**src/rtl/countdown_timer_pkg.sv**
```systemverilog
// countdown_timer_pkg
//   Shared types and BCD helpers for the four-digit countdown timer.
//   - state_t      : controller states
//   - bcd_digit_t  : one BCD digit (always 0..9)
//   - bcd_time_t   : tens/units seconds, deci/centi fractions
//   - LED_FLASH_*  : LED patterns shown while expired
//   - bcd_decrement / bcd_add_second : digit arithmetic with BCD carry/borrow
package countdown_timer_pkg;

    typedef enum logic [1:0] {
        IDLE,
        RUN,
        PAUSE,
        EXPIRED
    } state_t;

    typedef logic [3:0] bcd_digit_t;

    typedef struct packed {
        bcd_digit_t tens;
        bcd_digit_t units;
        bcd_digit_t deci;
        bcd_digit_t centi;
    } bcd_time_t;

    localparam bcd_time_t  BCD_ZERO      = '0;
    localparam logic [7:0] LED_FLASH_ON  = 8'hFF;
    localparam logic [7:0] LED_FLASH_OFF = 8'h00;

    // Subtract one centisecond with borrow rippling up through the digits.
    // Never called with 00.00 (RUN always holds a nonzero value).
    function automatic bcd_time_t bcd_decrement(input bcd_time_t t);
        bcd_time_t r;
        r = t;
        if (t.centi != 4'd0) begin
            r.centi = t.centi - 4'd1;
        end else begin
            r.centi = 4'd9;
            if (t.deci != 4'd0) begin
                r.deci = t.deci - 4'd1;
            end else begin
                r.deci = 4'd9;
                if (t.units != 4'd0) begin
                    r.units = t.units - 4'd1;
                end else begin
                    r.units = 4'd9;
                    r.tens  = (t.tens != 4'd0) ? t.tens - 4'd1 : 4'd9;
                end
            end
        end
        return r;
    endfunction

    // Add one whole second, 99 wraps to 00, fractions cleared.
    function automatic bcd_time_t bcd_add_second(input bcd_time_t t);
        bcd_time_t r;
        r.centi = 4'd0;
        r.deci  = 4'd0;
        r.tens  = t.tens;
        if (t.units == 4'd9) begin
            r.units = 4'd0;
            r.tens  = (t.tens == 4'd9) ? 4'd0 : t.tens + 4'd1;
        end else begin
            r.units = t.units + 4'd1;
        end
        return r;
    endfunction

endpackage

```
**src/rtl/button_conditioner.sv**
```systemverilog
// button_conditioner
//   Turns a raw, asynchronous, bouncing pushbutton into a single-cycle pulse.
//   Two-flop synchroniser, rising-edge detect, then a lockout window of
//   DEBOUNCE cycles during which further edges are ignored.
//   Ports:
//     CLK_50M  in  1  clock
//     RST_N    in  1  asynchronous active-low reset
//     btn      in  1  raw button level (active-high)
//     pulse    out 1  one-cycle pulse per accepted press (3 cycles after btn)
module button_conditioner #(
    parameter int DEBOUNCE = 10000000
) (
    input  logic CLK_50M,
    input  logic RST_N,
    input  logic btn,
    output logic pulse
);

    localparam int LW = (DEBOUNCE > 0) ? $clog2(DEBOUNCE + 1) : 1;

    logic          sync1;
    logic          sync2;
    logic          sync2_d;
    logic [LW-1:0] lockout;
    logic          accept;

    assign accept = sync2 && !sync2_d && (lockout == '0);

    // NOTE: clocked state uses non-blocking assignments so every flop samples
    // the pre-edge value of its neighbour; blocking here would collapse the
    // synchroniser chain into a single flop.
    always_ff @(posedge CLK_50M or negedge RST_N) begin
        if (!RST_N) begin
            sync1   <= 1'b0;
            sync2   <= 1'b0;
            sync2_d <= 1'b0;
            pulse   <= 1'b0;
            lockout <= '0;
        end else begin
            sync1   <= btn;
            sync2   <= sync1;
            sync2_d <= sync2;
            pulse   <= accept;
            if (accept) begin
                lockout <= LW'(DEBOUNCE);
            end else if (lockout != '0) begin
                lockout <= lockout - LW'(1);
            end
        end
    end

endmodule

```
**src/rtl/countdown_timer_bcd.sv**
```systemverilog
// countdown_timer_bcd
//   Four-digit BCD countdown timer, 00.00 .. 99.99 s, one decrement per
//   centisecond tick. Preset entered with EAST, started/paused with SOUTH,
//   cleared with NORTH. On expiry DONE rises and the LEDs flash.
//   Ports:
//     CLK_50M    in  1  50 MHz clock
//     RST_N      in  1  asynchronous active-low reset
//     BTN_SOUTH  in  1  start / pause / acknowledge expiry
//     BTN_EAST   in  1  +1 s (IDLE only)
//     BTN_NORTH  in  1  clear to 00.00 and return to IDLE
//     SW         in  1  0: LED = {deci,centi}, 1: LED = {tens,units}
//     LED        out 8  two BCD digits, or flash pattern while expired
//     DONE       out 1  high while expired
module countdown_timer_bcd
    import countdown_timer_pkg::*;
#(
    parameter int TICK_DIV    = 500000,
    parameter int DEBOUNCE    = 10000000,
    parameter int BLINK_TICKS = 50
) (
    input  logic       CLK_50M,
    input  logic       RST_N,
    input  logic       BTN_SOUTH,
    input  logic       BTN_EAST,
    input  logic       BTN_NORTH,
    input  logic       SW,
    output logic [7:0] LED,
    output logic       DONE
);

    localparam int PW = (TICK_DIV > 1) ? $clog2(TICK_DIV) : 1;
    localparam int BW = (BLINK_TICKS > 1) ? $clog2(BLINK_TICKS) : 1;
    localparam logic [PW-1:0] TICK_LAST  = PW'(TICK_DIV - 1);
    localparam logic [BW-1:0] BLINK_LAST = BW'(BLINK_TICKS - 1);

    logic south_pulse, east_pulse, north_pulse;

    state_t        state_q, state_d;
    bcd_time_t     time_q, time_d;
    bcd_time_t     preset_q, preset_d;
    logic [PW-1:0] presc_q, presc_d;
    logic [BW-1:0] blink_cnt_q, blink_cnt_d;
    logic          blink_phase_q, blink_phase_d;
    logic [7:0]    led_q, led_d;
    logic          done_q, done_d;
    logic          counting;
    logic          tick;

    button_conditioner #(.DEBOUNCE(DEBOUNCE)) u_btn_south (
        .CLK_50M (CLK_50M),
        .RST_N   (RST_N),
        .btn     (BTN_SOUTH),
        .pulse   (south_pulse)
    );

    button_conditioner #(.DEBOUNCE(DEBOUNCE)) u_btn_east (
        .CLK_50M (CLK_50M),
        .RST_N   (RST_N),
        .btn     (BTN_EAST),
        .pulse   (east_pulse)
    );

    button_conditioner #(.DEBOUNCE(DEBOUNCE)) u_btn_north (
        .CLK_50M (CLK_50M),
        .RST_N   (RST_N),
        .btn     (BTN_NORTH),
        .pulse   (north_pulse)
    );

    assign counting = (state_q == RUN) || (state_q == EXPIRED);
    assign tick     = counting && (presc_q == TICK_LAST);

    always_ff @(posedge CLK_50M or negedge RST_N) begin
        if (!RST_N) begin
            state_q       <= IDLE;
            time_q        <= BCD_ZERO;
            preset_q      <= BCD_ZERO;
            presc_q       <= '0;
            blink_cnt_q   <= '0;
            blink_phase_q <= 1'b0;
            led_q         <= 8'h00;
            done_q        <= 1'b0;
        end else begin
            state_q       <= state_d;
            time_q        <= time_d;
            preset_q      <= preset_d;
            presc_q       <= presc_d;
            blink_cnt_q   <= blink_cnt_d;
            blink_phase_q <= blink_phase_d;
            led_q         <= led_d;
            done_q        <= done_d;
        end
    end

    // NOTE: every signal driven here gets a default before any branch, so no
    // path leaves a value unassigned and no latch is inferred.
    always_comb begin
        state_d       = state_q;
        time_d        = time_q;
        preset_d      = preset_q;
        presc_d       = '0;
        blink_cnt_d   = '0;
        blink_phase_d = 1'b0;

        // NORTH beats SOUTH beats EAST; a button pulse also beats a tick
        // landing on the same cycle.
        if (north_pulse) begin
            time_d  = BCD_ZERO;
            state_d = IDLE;
        end else begin
            case (state_q)
                IDLE: begin
                    if (south_pulse) begin
                        if (time_q != BCD_ZERO) begin
                            preset_d = time_q;
                            state_d  = RUN;
                        end
                    end else if (east_pulse) begin
                        time_d = bcd_add_second(time_q);
                    end
                end
                RUN: begin
                    if (south_pulse) begin
                        state_d = PAUSE;
                    end else if (tick) begin
                        time_d = bcd_decrement(time_q);
                        if (time_d == BCD_ZERO) begin
                            state_d = EXPIRED;
                        end
                    end
                end
                PAUSE: begin
                    if (south_pulse) begin
                        state_d = RUN;
                    end
                end
                EXPIRED: begin
                    if (south_pulse) begin
                        time_d  = preset_q;
                        state_d = IDLE;
                    end
                end
                default: state_d = IDLE;
            endcase
        end

        // Prescaler restarts on any state change, so partial ticks are lost
        // on pause and the first tick after entry is a full TICK_DIV away.
        if (counting && (state_d == state_q) && !tick) begin
            presc_d = presc_q + PW'(1);
        end

        if ((state_q == EXPIRED) && (state_d == EXPIRED)) begin
            blink_cnt_d   = blink_cnt_q;
            blink_phase_d = blink_phase_q;
            if (tick) begin
                if (blink_cnt_q == BLINK_LAST) begin
                    blink_cnt_d   = '0;
                    blink_phase_d = !blink_phase_q;
                end else begin
                    blink_cnt_d = blink_cnt_q + BW'(1);
                end
            end
        end

        done_d = (state_q == EXPIRED);
        if (state_q == EXPIRED) begin
            led_d = blink_phase_q ? LED_FLASH_OFF : LED_FLASH_ON;
        end else if (SW) begin
            led_d = {time_q.tens, time_q.units};
        end else begin
            led_d = {time_q.deci, time_q.centi};
        end
    end

    assign LED  = led_q;
    assign DONE = done_q;

endmodule

```
**config.mk**
```make
export PLATFORM = ihp-sg13g2
export DESIGN_NAME = countdown_timer_bcd
export DESIGN_NICKNAME = d
export VERILOG_FILES = /design/src/rtl/countdown_timer_pkg.sv /design/src/rtl/button_conditioner.sv /design/src/rtl/countdown_timer_bcd.sv
export SDC_FILE = /design/constraint.sdc
export NUM_CORES = 1
export LEC_CHECK = 0
export BUFFER_PORTS_ARGS = -buffer_cell sg13g2_buf_2
export CORE_MARGIN = 20
export CORE_UTILIZATION = 61
export DETAILED_ROUTE_END_ITERATION = 10
export PLACE_DENSITY = 0.85
export SLEW_MARGIN = 20
export SYNTH_ARGS = -nofsm -noshare
export SYNTH_HDL_FRONTEND = slang
export SYNTH_SLANG_ARGS = --single-unit
```
**constraint.sdc**
```tcl
create_clock -name CLK_50M -period 1.9 [get_ports CLK_50M]
set_input_delay 0.475 -clock CLK_50M [delete_from_list [all_inputs] [get_ports CLK_50M]]
set_output_delay 0.475 -clock CLK_50M [all_outputs]
set_load 0.005 [all_outputs]
```
# Word-level counts from Yosys, hierarchy flattened
# Index checks and enable logic that the tools add are counted.
word_totals:
  out_inout_bits: 9
  regBits: 153
op_classes:
  eq_ne: 17
  muxes: 50
  bitwise_logic: 1
  n_reduce_logical: 37
  n_addsub: 11
ops:
  columns: ["op", "n"]
  rows:
  - ["2-to-1 mux 24 bit", 6]
  - ["2-to-1 mux 16 bit", 6]
  - ["logical NOT 24 bit", 3]
  - ["nonzero test 24 bit", 3]
  - ["subtractor 24 x 1 -> 24 bit, second input constant", 3]
  - ["2-to-1 mux 12 bit", 5]
  - ["2-to-1 mux 4 bit", 12]
  - ["one-hot mux 16 bit (3 select lines)", 1]
  - ["2-to-1 mux 8 bit", 4]
  - ["nonzero test 4 bit", 5]
  - ["adder 19 x 1 -> 19 bit, second input constant", 1]
  - ["== test 19 bit, second input constant", 1]
  - ["2-to-1 mux 19 bit", 1]
  - ["2-to-1 mux 6 bit", 3]
  - ["logical NOT 16 bit", 1]
  - ["2-to-1 mux 2 bit", 8]
  - ["nonzero test 16 bit", 1]
  - ["subtractor 4 x 1 -> 4 bit, second input constant", 4]
  - ["!= test 3 x 2 -> 1 bit, second input constant", 4]
  - ["logical AND 1 bit", 10]
  - ["adder 4 x 1 -> 4 bit, second input constant", 2]
  - ["== test 4 bit, second input constant", 2]
  - ["one-hot mux 2 bit (4 select lines)", 1]
  - ["AND reduction 7 bit", 1]
  - ["17 further kinds", 28]

# Logic depth before layout (Yosys ltp)
# Gate-level depths: netlist of run 1.
depth:
  depth_word: 19
  ltp_mapped: 10
  ltp_nobuf: 6

# Modules after synthesis
# From an unflattened synthesis of run 1, not the netlist that was laid out.
hier_totals:
  hier_cells: 728
  hier_area_um2: 13424.2
modules_own_cells:
  columns: ["mod", "cells_each", "n_inst", "area_each_um2"]
  rows:
  - ["button_conditioner", 111, 3, 2300.7]
  - ["countdown_timer_bcd", 395, 1, 6522.2]

# Least setup slack after synthesis of run 1
# OpenSTA, ideal clock, no wires.
synth_path:
  kind: "reg2reg"
  start: "reg u_btn_north.lockout[2]"
  end: "reg u_btn_north.lockout[13]"
  setup_slack_ns: 0.423
  required_ns: 1.773
  arrival_time_ns: 1.350
  stages_incl_launch_ff: 10
  path_cell_list: "dfrbpq_1 or4_1 buf_4 or4_1 buf_4 nor4_2 and2_1 buf_8 nor3_1 xor2_1"
synth_between:
  elab_chain_cells: 3
  word_cells_on_any_way: 7
  cone_classes: "add/sub (1); mux (2); reduce/logical (4)"
synth_lines:
  columns: ["element", "line_no", "text"]
  rows:
  - ["start: declaration", "button_conditioner.sv:24", "logic [LW-1:0] lockout;"]
  - ["start signal: assignment", "button_conditioner.sv:45", "lockout <= LW'(DEBOUNCE);"]
  - ["start signal: assignment", "button_conditioner.sv:47", "lockout <= lockout - LW'(1);"]
  - ["subtractor 24 x 1 -> 24 bit or logical NOT 24 bit (tied branches)", "button_conditioner.sv:47, button_conditioner.sv:27", null]
  - ["2-to-1 mux 24 bit or logical AND 1 bit (tied branches)", "button_conditioner.sv:46, button_conditioner.sv:27", null]
  - ["2-to-1 mux 24 bit or nonzero test 2 bit (tied branches)", null, null]
# Parallel ways exist; a longest one is shown, timed or not. The select of a mux whose other input is x is not followed.
# A chain may end at the register's enable or synchronous reset.

# Final worst setup path of run 1
layout_path:
  start: "reg time_q[3] (netlist name)"
  end: "reg preset_q[4] (netlist name)"
layout_between:
  elab_chain_cells: 2
layout_lines:
  columns: ["element", "line_no", "text"]
  rows:
  - ["start: declaration", "countdown_timer_bcd.sv:39", "bcd_time_t time_q, time_d;"]
  - ["start signal: assignment", "countdown_timer_bcd.sv:85", "time_q <= time_d;"]
  - ["nonzero test 16 bit", "countdown_timer_bcd.sv:114", "if (time_q != BCD_ZERO) begin"]
  - ["AND reduction 4 bit (no source line)", null, null]
  - ["end signal: assignment", "countdown_timer_bcd.sv:86", "preset_q <= preset_d;"]
  - ["end: declaration", "countdown_timer_bcd.sv:40", "bcd_time_t preset_q, preset_d;"]
# No other way between the ends.

==> key figures, run 1 <==
Critical path
  – Critical Path Max Stage Delay: 310 ps
  – CP max-delay cell: or4_1
  – Crit path cell chain: or4_1, nor4_2, nand2b_2, or3_1, and2_1, buf_1, mux2_1
  – Worst R2R Start: time_q[3]
  – Critical path buffers and inverters: 1
  – Crit path required time: 2150 ps
  – CP startpoint: time_q[3]
  – CP Class: reg2reg
  – Arrival time worst endpoint: 1890 ps
  – CP startpoint kind: flop
  – Crit-path max FO: 8
  – Critical path's top delay family: simple AND/OR/NAND/NOR gates
  – CP endpoint kind: flop

Status
  – Status: complete, but fails checks
  – Failing checks: max-fanout violations

Synth
  – Synth Register Bits: 153
  – Main synth FF type: dfrbpq_1
  – Cell area after synthesis: 0.01342 mm²
  – Ranking of synthesized cells by area: dfrbpq_1 (56%), o21ai_1 (4.3%), xor2_1 (4.1%), nor2_1 (3.5%), mux2_1 (3.2%)
  – Netlist cell types: 34
  – Register area share after synthesis: 55.87%
  – Share of the synthesized area in the top cell type: 55.87%
  – Area leader, netlist: dfrbpq_1
  – Syn Inst Count: 738
  – Warning count from the yosys run: 1
  – Post-Syn Nets: 744
  – Avg Inst Size Synth: 18.18 µm²

Clocking
  – # clock sinks: 153
  – Reg clk slew, reported paths: 30 ps
  – Post-cts sizing count: 0
  – Postcts setup bufs: 0
  – Max clock buf depth: 3
  – Clk Tree Root Cell: buf_8
  – Worst-Skew Late Latency: 370 ps
  – Num CTS Buffers: 49
  – CTS Hold Bufs: 0
  – CTS tree: built
  – H-Tree Depth: 5

Pwr
  – Logic pwr share: 3.6%
  – Internal: 7.336 mW
  – Leak: 501.0 nW
  – VDD IR max: 4.951 mV
  – Reg power frac: 55.4%
  – Sw Ratio: 15.85%
  – Pwr/cell area: 579.5 mW/mm²
  – Clock power share: 41.1%
  – Net Sw Power: 1.382 mW

STA
  – Final period util: 86.33%
  – Slew @ Worst Pin: 417.8 ps
  – FMAX: 0.6096 GHz
  – Max-fanout violation count: 1
  – RSZ-0062 raised after global routing: false
  – Max Clock Skew: 6.897 ps
  – Final Hold Fails: 0
  – Setup TNS: 0 ps
  – Final min period: 1640 ps
  – Setup violators final: 0
  – Max Slew Vio Count: 0
  – Relative slew slack: 83.34%

Layout
  – FILL cells: 882
  – Final Non-Filler Cells: 812
  – Layout Nets: 813
  – # diodes: 0
  – Fraction of layout cells with a size suffix above 1: 9.113%
  – Area growth syn-to-layout: 12.16%

Drt
  – DR pass1 iterations: 5
  – Total number of vias: 5591
  – Via-to-Cell Ratio: 6.885
  – Routed WL: 21100 µm
  – ANT nets after route: 0
  – Wire per inst: 25.99 µm
  – Iteration-0 DRC Markers: 365
  – DRC violations left: 0

Placed design
  – Port Buffers: 14
  – Gp weighted congestion: 0.5143
  – Inst Count DP: 756
  – Post-DP HPWL: 14360 µm

Die
  – Height of the die: 188.3 µm
  – Initial Util: 63.17%
  – Row count: 38
  – Chip width: 188.3 µm
  – Die ar.: 0.03546 mm²
  – I/O pin total: 15
  – Placeable Area: 0.02124 mm²
  – Well Taps: 0

GRT
  – Remaining Overflow, GRT: 0
  – First-pass GRT wire length: 34720 µm
  – Vias in the first global route: 5575
  – Gr usage total: 8.102%
  – Largest net degree at the start of global routing: 17
  – Antenna violations before repair: 0

Hold path
  – Hold Path Class: reg2reg
  – Hold_sp: u_btn_east.sync1

Flow run
  – Max-Cap Viols: 0
## power groups by stage
stage / combinational [mW] / clock, mW / sequential [mW]
3_5_place_dp: 0.306 / 0 / 4.85
3_3_place_gp: 0.290 / 0 / 4.83
2_1_floorplan: 0.206 / 0 / 4.81
4_1_cts: 0.312 / 3.61 / 4.83
6_report: 0.311 / 3.58 / 4.83
5_1_grt: 0.346 / 3.75 / 4.85
## per-layer routing
layer   part of all wire (%)  wire length, µm  global-route usage (%)
Metal3                    39             8318                   11.47
Metal4                   5.2             1106                  0.1880
Metal2                    55            11670                   21.99
Metal5                 0.028                6                       0
## stage by stage
step	power, mW	area (µm²)	setup slack, ps	hold WS (ps)	util [%]
4_1_cts	8.749	15050	285.0	182.4	70.86
2_1_floorplan	5.018	13420	423.0	183.6	-
6_report	8.719	15050	259.6	190.9	70.86
3_5_place_dp	5.160	13500	304.7	184.2	63.59
3_3_place_gp	5.123	13500	365.2	186.1	63.59
5_1_grt	8.948	15050	161.7	171.4	70.86
## cell type report
type	count	area [µm²]	area share [%]
timing repair buffer	70	538.9	3.581
inverter	25	136.1	0.9044
sequential	153	7495	49.81
clock buffer	49	1504	9.996
clock inverter	7	38.10	0.2532
multi-input combinational	508	5334	35.45
## synthesized netlist by cell type (2+ instances only)
master and number:
dfrbpq_1 153, nor2_1 64, o21ai_1 63, buf_1 40, xor2_1 38, nand2_1 37
a21oi_1 30, nor3_1 30, nor4_1 28, xnor2_1 27, inv_1 25, mux2_1 24
nor2b_1 23, nand2b_1 22, and2_1 20, or2_1 16, a22oi_1 13, nand3_1 13
or4_1 12, a21o_1 10, nand4_1 10, or3_1 7, buf_2 6, and4_1 5
a221oi_1 4, buf_4 4, nand3b_1 3, buf_8 2, nand2b_2 2, nor3_2 2
nor4_2 2
## final timing paths
kind                                            to  slack, ps  cells after the start
max                                    preset_q[4]        260                      7
min                               u_btn_east.sync2        190                      0
max reg2reg                            preset_q[4]        260                      7
min reg2reg                       u_btn_east.sync2        190                      0
max in group asynchronous                     DONE       1000                      3
min in group asynchronous  u_btn_south.lockout[16]        480                      2
## sequential cells by signal, indices dropped and copies added (netlist names)
| register | flops |
|---|---|
| presc_q | 19 |
| u_btn_east.sync2_d | 1 |
| blink_phase_q | 1 |
| time_q | 16 |
| u_btn_south.sync1 | 1 |
| u_btn_east.sync2 | 1 |
| u_btn_north.lockout | 24 |
| u_btn_south.lockout | 24 |
| u_btn_south.sync2_d | 1 |
| u_btn_east.lockout | 24 |
| LED | 8 |
| preset_q | 16 |
| u_btn_east.pulse | 1 |
| u_btn_south.sync2 | 1 |
| state_q | 2 |
| u_btn_north.sync2 | 1 |
| u_btn_north.pulse | 1 |
| u_btn_north.sync1 | 1 |
| blink_cnt_q | 6 |
| u_btn_east.sync1 | 1 |
| u_btn_north.sync2_d | 1 |
| u_btn_south.pulse | 1 |
| DONE | 1 |
## cells in the final DEF, fill, tap and decap left out, types with 2 or more instances in the layout
cell type / netlist / routed
dfrbpq_1: 153 / 153
nor2_1: 64 / 64
o21ai_1: 63 / 63
buf_1: 40 / 53
xor2_1: 38 / 38
nand2_1: 37 / 37
buf_8: 2 / 33
inv_1: 25 / 32
a21oi_1: 30 / 30
nor3_1: 30 / 30
nor4_1: 28 / 28
xnor2_1: 27 / 27
mux2_1: 24 / 24
nor2b_1: 23 / 23
nand2b_1: 22 / 22
and2_1: 20 / 20
buf_2: 6 / 17
or2_1: 16 / 16
buf_16: 0 / 16
nand3_1: 13 / 13
a22oi_1: 13 / 13
or4_1: 12 / 12
nand4_1: 10 / 10
a21o_1: 10 / 10
or3_1: 7 / 7
and4_1: 5 / 5
a221oi_1: 4 / 4
nand3b_1: 3 / 3
nor4_2: 2 / 2
nand2b_2: 2 / 2
nor3_2: 2 / 2
## cell families after synthesis
group                  Yosys count  synth area share (%)
XOR/XNOR                        65                 7.033
multiplexers                    24                 3.246
AO/OA/AOI/OAI                  120                 8.720
flip-flops                     153                 55.87
buffers and inverters           77                 4.369
AND/OR/NAND/NOR                299                 20.76
Power figures use the tool's default switching activity.
==> run 2: changes to the inputs <==
==> constraint.sdc (replaced) <==
create_clock -name CLK_50M -period 1.9 [get_ports CLK_50M]
set_input_delay 0.38 -clock CLK_50M [delete_from_list [all_inputs] [get_ports CLK_50M]]
set_output_delay 0.38 -clock CLK_50M [all_outputs]
set_load 0.005 [all_outputs]
==> run 2 against run 1 <==
Against the previous run:
- the flow still finishes with violations (max-fanout violations)
- wire length shrank 2.2%
- via count shrank 1.4%
- non-clock buffer count shrank 1
- clock power is essentially flat
- largest power group unchanged
- worst setup slack lost 3.3 ps
- power grew 0.13%
- fmax shrank 0.20%
- global-route usage shrank 0.18 points
- count of clock-buffer cells in the layout is the same
- final cell count shrank 0.12%
- flip-flop and latch count is the same
==> key figures, run 2 (same netlist as run 1, synthesis figures left out) <==
GRT
  – First-pass GRT wire length: 34000 µm (-2.1%)
  – Routing usage on Metal4: 0.5388% (+0.35 points)
  – Remaining Overflow, GRT: 0 (unchanged)
  – Metal2 Use GR: 20.58% (-1.4 points)
  – Metal3 Usage GRT: 11.66% (+0.18 points)
  – Largest net degree at the start of global routing: 17 (unchanged)
  – Gr usage total: 7.921% (-0.18 points)
  – Antenna violations before repair: 0 (unchanged)
  – Gr busiest metal: Metal2
  – Vias in the first global route: 5658 (+1.5%)

Layout
  – Area growth syn-to-layout: 12.20% (about the same)
  – # diodes: 0 (unchanged)
  – Layout Nets: 812 (-0.12%)
  – Fraction of layout cells with a size suffix above 1: 9.001% (-0.11 points)
  – Design area: 0.01505 mm² (about the same)
  – FILL cells: 854 (-3.2%)
  – Most common cell after layout, fill and taps aside: dfrbpq_1
  – Biggest regs: u_btn_east.lockout (24), u_btn_north.lockout (24), u_btn_south.lockout (24)
  – Final Util: 70.88% (about the same)
  – Most frequent cells in the layout: dfrbpq_1 (153), nor2_1 (64), o21ai_1 (63)

Drt
  – Wire per inst: 25.46 µm (-2.0%)
  – Metal2 Wirelength: 10990 µm (-5.8%)
  – Via-to-Cell Ratio: 6.795 (-1.3%)
  – Metal4 WL post-DR: 1125 µm (+1.7%)
  – WL Metal3: 8522 µm (+2.5%)
  – DRC violations left: 0 (unchanged)
  – ANT nets after route: 0 (unchanged)
  – Total number of vias: 5511 (-1.4%)
  – Iteration-0 DRC Markers: 333 (-8.8%)
  – DR pass1 iterations: 5 (unchanged)
  – Routed WL: 20650 µm (-2.2%)

STA
  – Final min period: 1644 ps (+3.257 ps)
  – Final period util: 86.51% (+0.17 points)
  – Max Slew Vio Count: 0 (unchanged)
  – WHS: 102.3 ps (-88.66 ps)
  – Max-fanout violation count: 1 (unchanged)
  – Final worst slack: 256.4 ps (-3.257 ps)
  – RSZ-0062 raised after global routing: false
  – Setup violators final: 0 (unchanged)
  – Slew @ Worst Pin: 393.7 ps (-24.11 ps)
  – Max Clock Skew: 13.49 ps (+6.590 ps)
  – Relative slew slack: 84.30% (+0.96 points)
  – Final Hold Fails: 0 (unchanged)
  – FMAX: 0.6084 GHz (-0.20%)
  – Setup TNS: 0 ps (unchanged)

Flow run
  – Max-Cap Viols: 0 (unchanged)

Placed design
  – DP Worst Slack: 279.2 ps (-25.52 ps)
  – Post-DP Area: 0.01351 mm² (about the same)
  – Post-DP HPWL: 14150 µm (-1.5%)
  – Gp weighted congestion: 0.5103 (-0.78%)
  – Port Buffers: 14 (unchanged)

Critical path
  – Crit path required time: 2150 ps (about the same)
  – CP endpoint kind: flop
  – Crit-path max FO: 8 (unchanged)
  – Arrival time worst endpoint: 1900 ps (about the same)
  – CP Class: reg2reg
  – CP startpoint kind: flop

Pwr
  – VDD IR max: 3.607 mV (-27%)
  – Pwr/cell area: 580.0 mW/mm² (about the same)
  – Leak: 506.8 nW (+1.2%)

Hold path
  – Hold Path Class: in2reg

Die
  – Row count: 38 (unchanged)
  – Well Taps: 0 (unchanged)
  – Die ar.: 0.03546 mm² (unchanged)
  – Height of the die: 188.3 µm (unchanged)
  – Initial Util: 63.17% (unchanged)
  – Placeable Area: 0.02124 mm² (unchanged)
  – Chip width: 188.3 µm (unchanged)
  – I/O pin total: 15 (unchanged)

Clocking
  – Postcts setup bufs: 0 (unchanged)
  – Max clock buf depth: 3 (unchanged)
  – CTS tree: built
  – Clk Tree Root Cell: buf_8
  – Num CTS Buffers: 49 (unchanged)
  – Reg clk slew, reported paths: 30 ps (about the same)
  – H-Tree Depth: 5 (unchanged)
  – CTS Hold Bufs: 0 (unchanged)
  – Post-cts sizing count: 0 (unchanged)
  – # clock sinks: 153 (unchanged)
  – Worst-Skew Late Latency: 380 ps (about the same)

Status
  – Failing checks: max-fanout violations
  – Status: complete, but fails checks
-- run 2: worst paths after layout --
check	start	to	slack [ps]	cells after the start
max	time_q[2]	preset_q[4]	260	7
min	BTN_SOUTH	u_btn_south.sync1	100	1
max reg2reg	time_q[2]	preset_q[4]	260	7
min reg2reg	u_btn_south.sync1	u_btn_south.sync2	190	0
max in group asynchronous	RST_N	u_btn_east.lockout[2]	1050	4
min in group asynchronous	RST_N	u_btn_north.lockout[12]	260	1
-- run 2: area by class of cell --
type / instances / area (µm²) / share of cell area (%)
Sequential cell: 153 / 7495 / 49.79
Multi-Input combinational cell: 508 / 5334 / 35.44
Clock buffer: 49 / 1504 / 9.993
Timing Repair Buffer: 69 / 544.3 / 3.616
Inverter: 25 / 136.1 / 0.9040
Clock inverter: 7 / 38.10 / 0.2531
-- run 2: metrics by stage --
| step | total power, mW | std cells |
|---|---|---|
| floorplan | 5.018 | 738 |
| global placement | 5.123 | 755 |
| detailed placement | 5.160 | 755 |
| CTS | 8.757 | 811 |
| global route | 8.974 | 811 |
| finish | 8.731 | 811 |
-- run 2: routing by layer --
metal / vias up / share of wire [%]
Metal5: - / 0.044
Metal4: 2 / 5.4
Metal3: 186 / 41
Metal2: 2525 / 53
Metal1: 2798 / -
-- run 2: where the power goes --
part,internal [mW],total [mW],switching (mW)
sequential,4.68,4.82,0.145
clock,2.50,3.59,1.09
combinational,0.155,0.315,0.160
total,7.34,8.73,1.39
-- run 2: critical path, stage by stage, from the launching register on --
cell and delay [ps]:
dfrbpq_1 220, or4_1 310, nor4_2 210, nand2b_2 100, or3_1 180, and2_1 110
buf_1 210, mux2_1 190
==> run 3: changes to the inputs <==
Settings changed: CELL_PAD_IN_SITES_DETAIL_PLACEMENT from default to 0, CELL_PAD_IN_SITES_GLOBAL_PLACEMENT from default to 2, CORE_UTILIZATION 61 to 43, PLACE_DENSITY 0.85 to 0.84.
==> run 3 against run 2 <==
Against the previous run:
- the flow still finishes with violations (max-fanout violations)
- via count fell by 3.7%
- register-to-register slack improved by 30 ps
- final cell count rose by 0.49%
- critical path depth fell by 1
==> key figures, run 3 (same netlist as run 1, synthesis figures left out) <==
Status
  – Status: complete, but fails checks
  – Failing checks: max-fanout violations

Drt
  – Routed WL: 20320 µm (-1.6%)
  – Total number of vias: 5308 (-3.7%)
  – Wire per inst: 24.93 µm (-2.1%)
  – Via-to-Cell Ratio: 6.513 (-4.2%)
  – ANT nets after route: 0 (unchanged)
  – Iteration-0 DRC Markers: 239 (-28%)
  – DR pass1 iterations: 4 (-1)
  – DRC violations left: 0 (unchanged)

Critical path
  – Reg2reg end: u_btn_south.lockout[22]
  – Crit path required time: 2150 ps (about the same)
  – R2r worst-path depth: 6 (-1)
  – Worst reg2reg setup slack: 290 ps (+30 ps)
  – Crit-path max FO: 5 (-3)
  – CP startpoint kind: flop
  – CP endpoint kind: flop
  – CP Class: reg2reg
  – Arrival time worst endpoint: 1860 ps (-40 ps)
  – Worst R2R Start: u_btn_south.lockout[10]

GRT
  – Gr busiest metal: Metal2
  – First-pass GRT wire length: 33240 µm (-2.2%)
  – Vias in the first global route: 5315 (-6.1%)
  – Routing usage on Metal4: 0% (-0.54 points)
  – Antenna violations before repair: 0 (unchanged)
  – Remaining Overflow, GRT: 0 (unchanged)
  – Largest net degree at the start of global routing: 17 (unchanged)
  – Gr usage total: 5.866% (-2.1 points)
  – Metal3 Usage GRT: 9.034% (-2.6 points)
  – Metal2 Use GR: 15.11% (-5.5 points)

Die
  – Well Taps: 0 (unchanged)
  – Row count: 46 (+21%)
  – Chip width: 216.6 µm (+15%)
  – I/O pin total: 15 (unchanged)
  – Die ar.: 0.04693 mm² (+32%)
  – Height of the die: 216.6 µm (+15%)
  – Initial Util: 43.80% (-19 points)
  – Placeable Area: 0.03063 mm² (+44%)

Clocking
  – H-Tree Depth: 5 (unchanged)
  – Post-cts sizing count: 0 (unchanged)
  – Max clock buf depth: 3 (unchanged)
  – Clk Tree Root Cell: buf_8
  – Num CTS Buffers: 49 (unchanged)
  – CTS Hold Bufs: 0 (unchanged)
  – Reg clk slew, reported paths: 20 ps (about the same)
  – Worst-Skew Late Latency: 370 ps (about the same)
  – # clock sinks: 153 (unchanged)
  – Postcts setup bufs: 0 (unchanged)
  – CTS tree: built

STA
  – Max Slew Vio Count: 0 (unchanged)
  – Final period util: 84.95% (-1.6 points)
  – Max-fanout violation count: 1 (unchanged)
  – Slew @ Worst Pin: 471.4 ps (+77.66 ps)
  – RSZ-0062 raised after global routing: false
  – Final worst slack: 285.9 ps (+29.52 ps)
  – Final min period: 1614 ps (-29.52 ps)
  – Setup TNS: 0 ps (unchanged)
  – FMAX: 0.6195 GHz (+1.8%)
  – Max Clock Skew: 7.461 ps (-6.026 ps)
  – Relative slew slack: 81.20% (-3.1 points)
  – Setup violators final: 0 (unchanged)
  – Final Hold Fails: 0 (unchanged)
  – WHS: 98.43 ps (-3.835 ps)

Pwr
  – Pwr/cell area: 577.8 mW/mm² (-0.38%)
  – VDD IR max: 19.99 mV (+450%)
  – Leak: 1069 nW (+110%)

Flow run
  – Max-Cap Viols: 0 (unchanged)

Layout
  – Biggest regs: u_btn_east.lockout (24), u_btn_north.lockout (24), u_btn_south.lockout (24)
  – # diodes: 0 (unchanged)
  – Sequential cell area: 0.007495 mm² (unchanged)
  – Layout Nets: 816 (+0.49%)
  – FILL cells: 1701 (+99%)
  – Area of the multi-input gates: 0.005334 mm² (unchanged)
  – Area growth syn-to-layout: 12.31% (about the same)
  – Most frequent cells in the layout: dfrbpq_1 (153), nor2_1 (64), o21ai_1 (63)
  – Most common cell after layout, fill and taps aside: dfrbpq_1
  – Fraction of layout cells with a size suffix above 1: 8.957% (-0.044 points)

Placed design
  – DP Worst Slack: 297.9 ps (+18.73 ps)
  – Port Buffers: 14 (unchanged)
  – Post-DP HPWL: 14520 µm (+2.6%)
  – Gp weighted congestion: 0.4881 (-4.4%)

Hold path
  – Hold_sp: BTN_SOUTH
  – Hold path endpoint: u_btn_south.sync1
  – WHS Path Cells: 1 (unchanged)
  – Hold Path Class: in2reg
-- run 3: cell count changes in the layout (fill, tap and decap cells not counted) --
| cell | change |
|---|---|
| buf_1 | +4 |
| buf_2 | +1 |
| buf_8 | -1 |
-- run 3: final cells by class --
cell class,instances,share of cell area [%]
Sequential cell,153,49.75
Multi-Input combinational cell,508,35.40
Clock buffer,49,9.983
Timing Repair Buffer,73,3.709
Inverter,25,0.9032
Clock inverter,7,0.2529
-- run 3: power breakdown --
group / internal, mW / switching, mW
combinational: 0.154 / 0.152
clock: 2.50 / 1.08
sequential: 4.68 / 0.137
-- run 3: worst max path at each step --
stage | slack, ps | cells past startpoint | endpoint | start
finish | 290 | 6 | u_btn_south.lockout[22] | u_btn_south.lockout[10]
global route | 150 | 7 | preset_q[11] | time_q[3]
CTS | 280 | 7 | u_btn_north.lockout[22] | u_btn_north.lockout[2]
detailed placement | 300 | 7 | u_btn_north.lockout[22] | u_btn_north.lockout[2]
global placement | 340 | 7 | u_btn_north.lockout[23] | u_btn_north.lockout[2]
floorplan | 420 | 9 | u_btn_north.lockout[13] | u_btn_north.lockout[2]
-- run 3: worst max-delay path, stage by stage, from the launching register on --
cell      delay, ps
dfrbpq_1        200
nor4_1          330
and3_1          240
nor2b_1         180
nand2_1         170
nor3_1          170
mux2_1          200
-- run 3: layer usage --
| layer | up-vias | routed length (µm) |
|---|---|---|
| Metal5 | - | 0 |
| Metal2 | 2403 | 11070 |
| Metal3 | 94 | 8854 |
| Metal1 | 2811 | - |
| Metal4 | 0 | 388 |
-- run 3: per-stage QoR --
stage | total power [mW] | instances | cell area (µm²) | utilization (%)
finish | 8.706 | 815 | 15070 | 49.19
global placement | 5.129 | 759 | 13520 | 44.15
global route | 8.966 | 815 | 15070 | 49.19
detailed placement | 5.156 | 759 | 13520 | 44.15
floorplan | 5.018 | 738 | 13420 | -
CTS | 8.756 | 815 | 15070 | 49.19
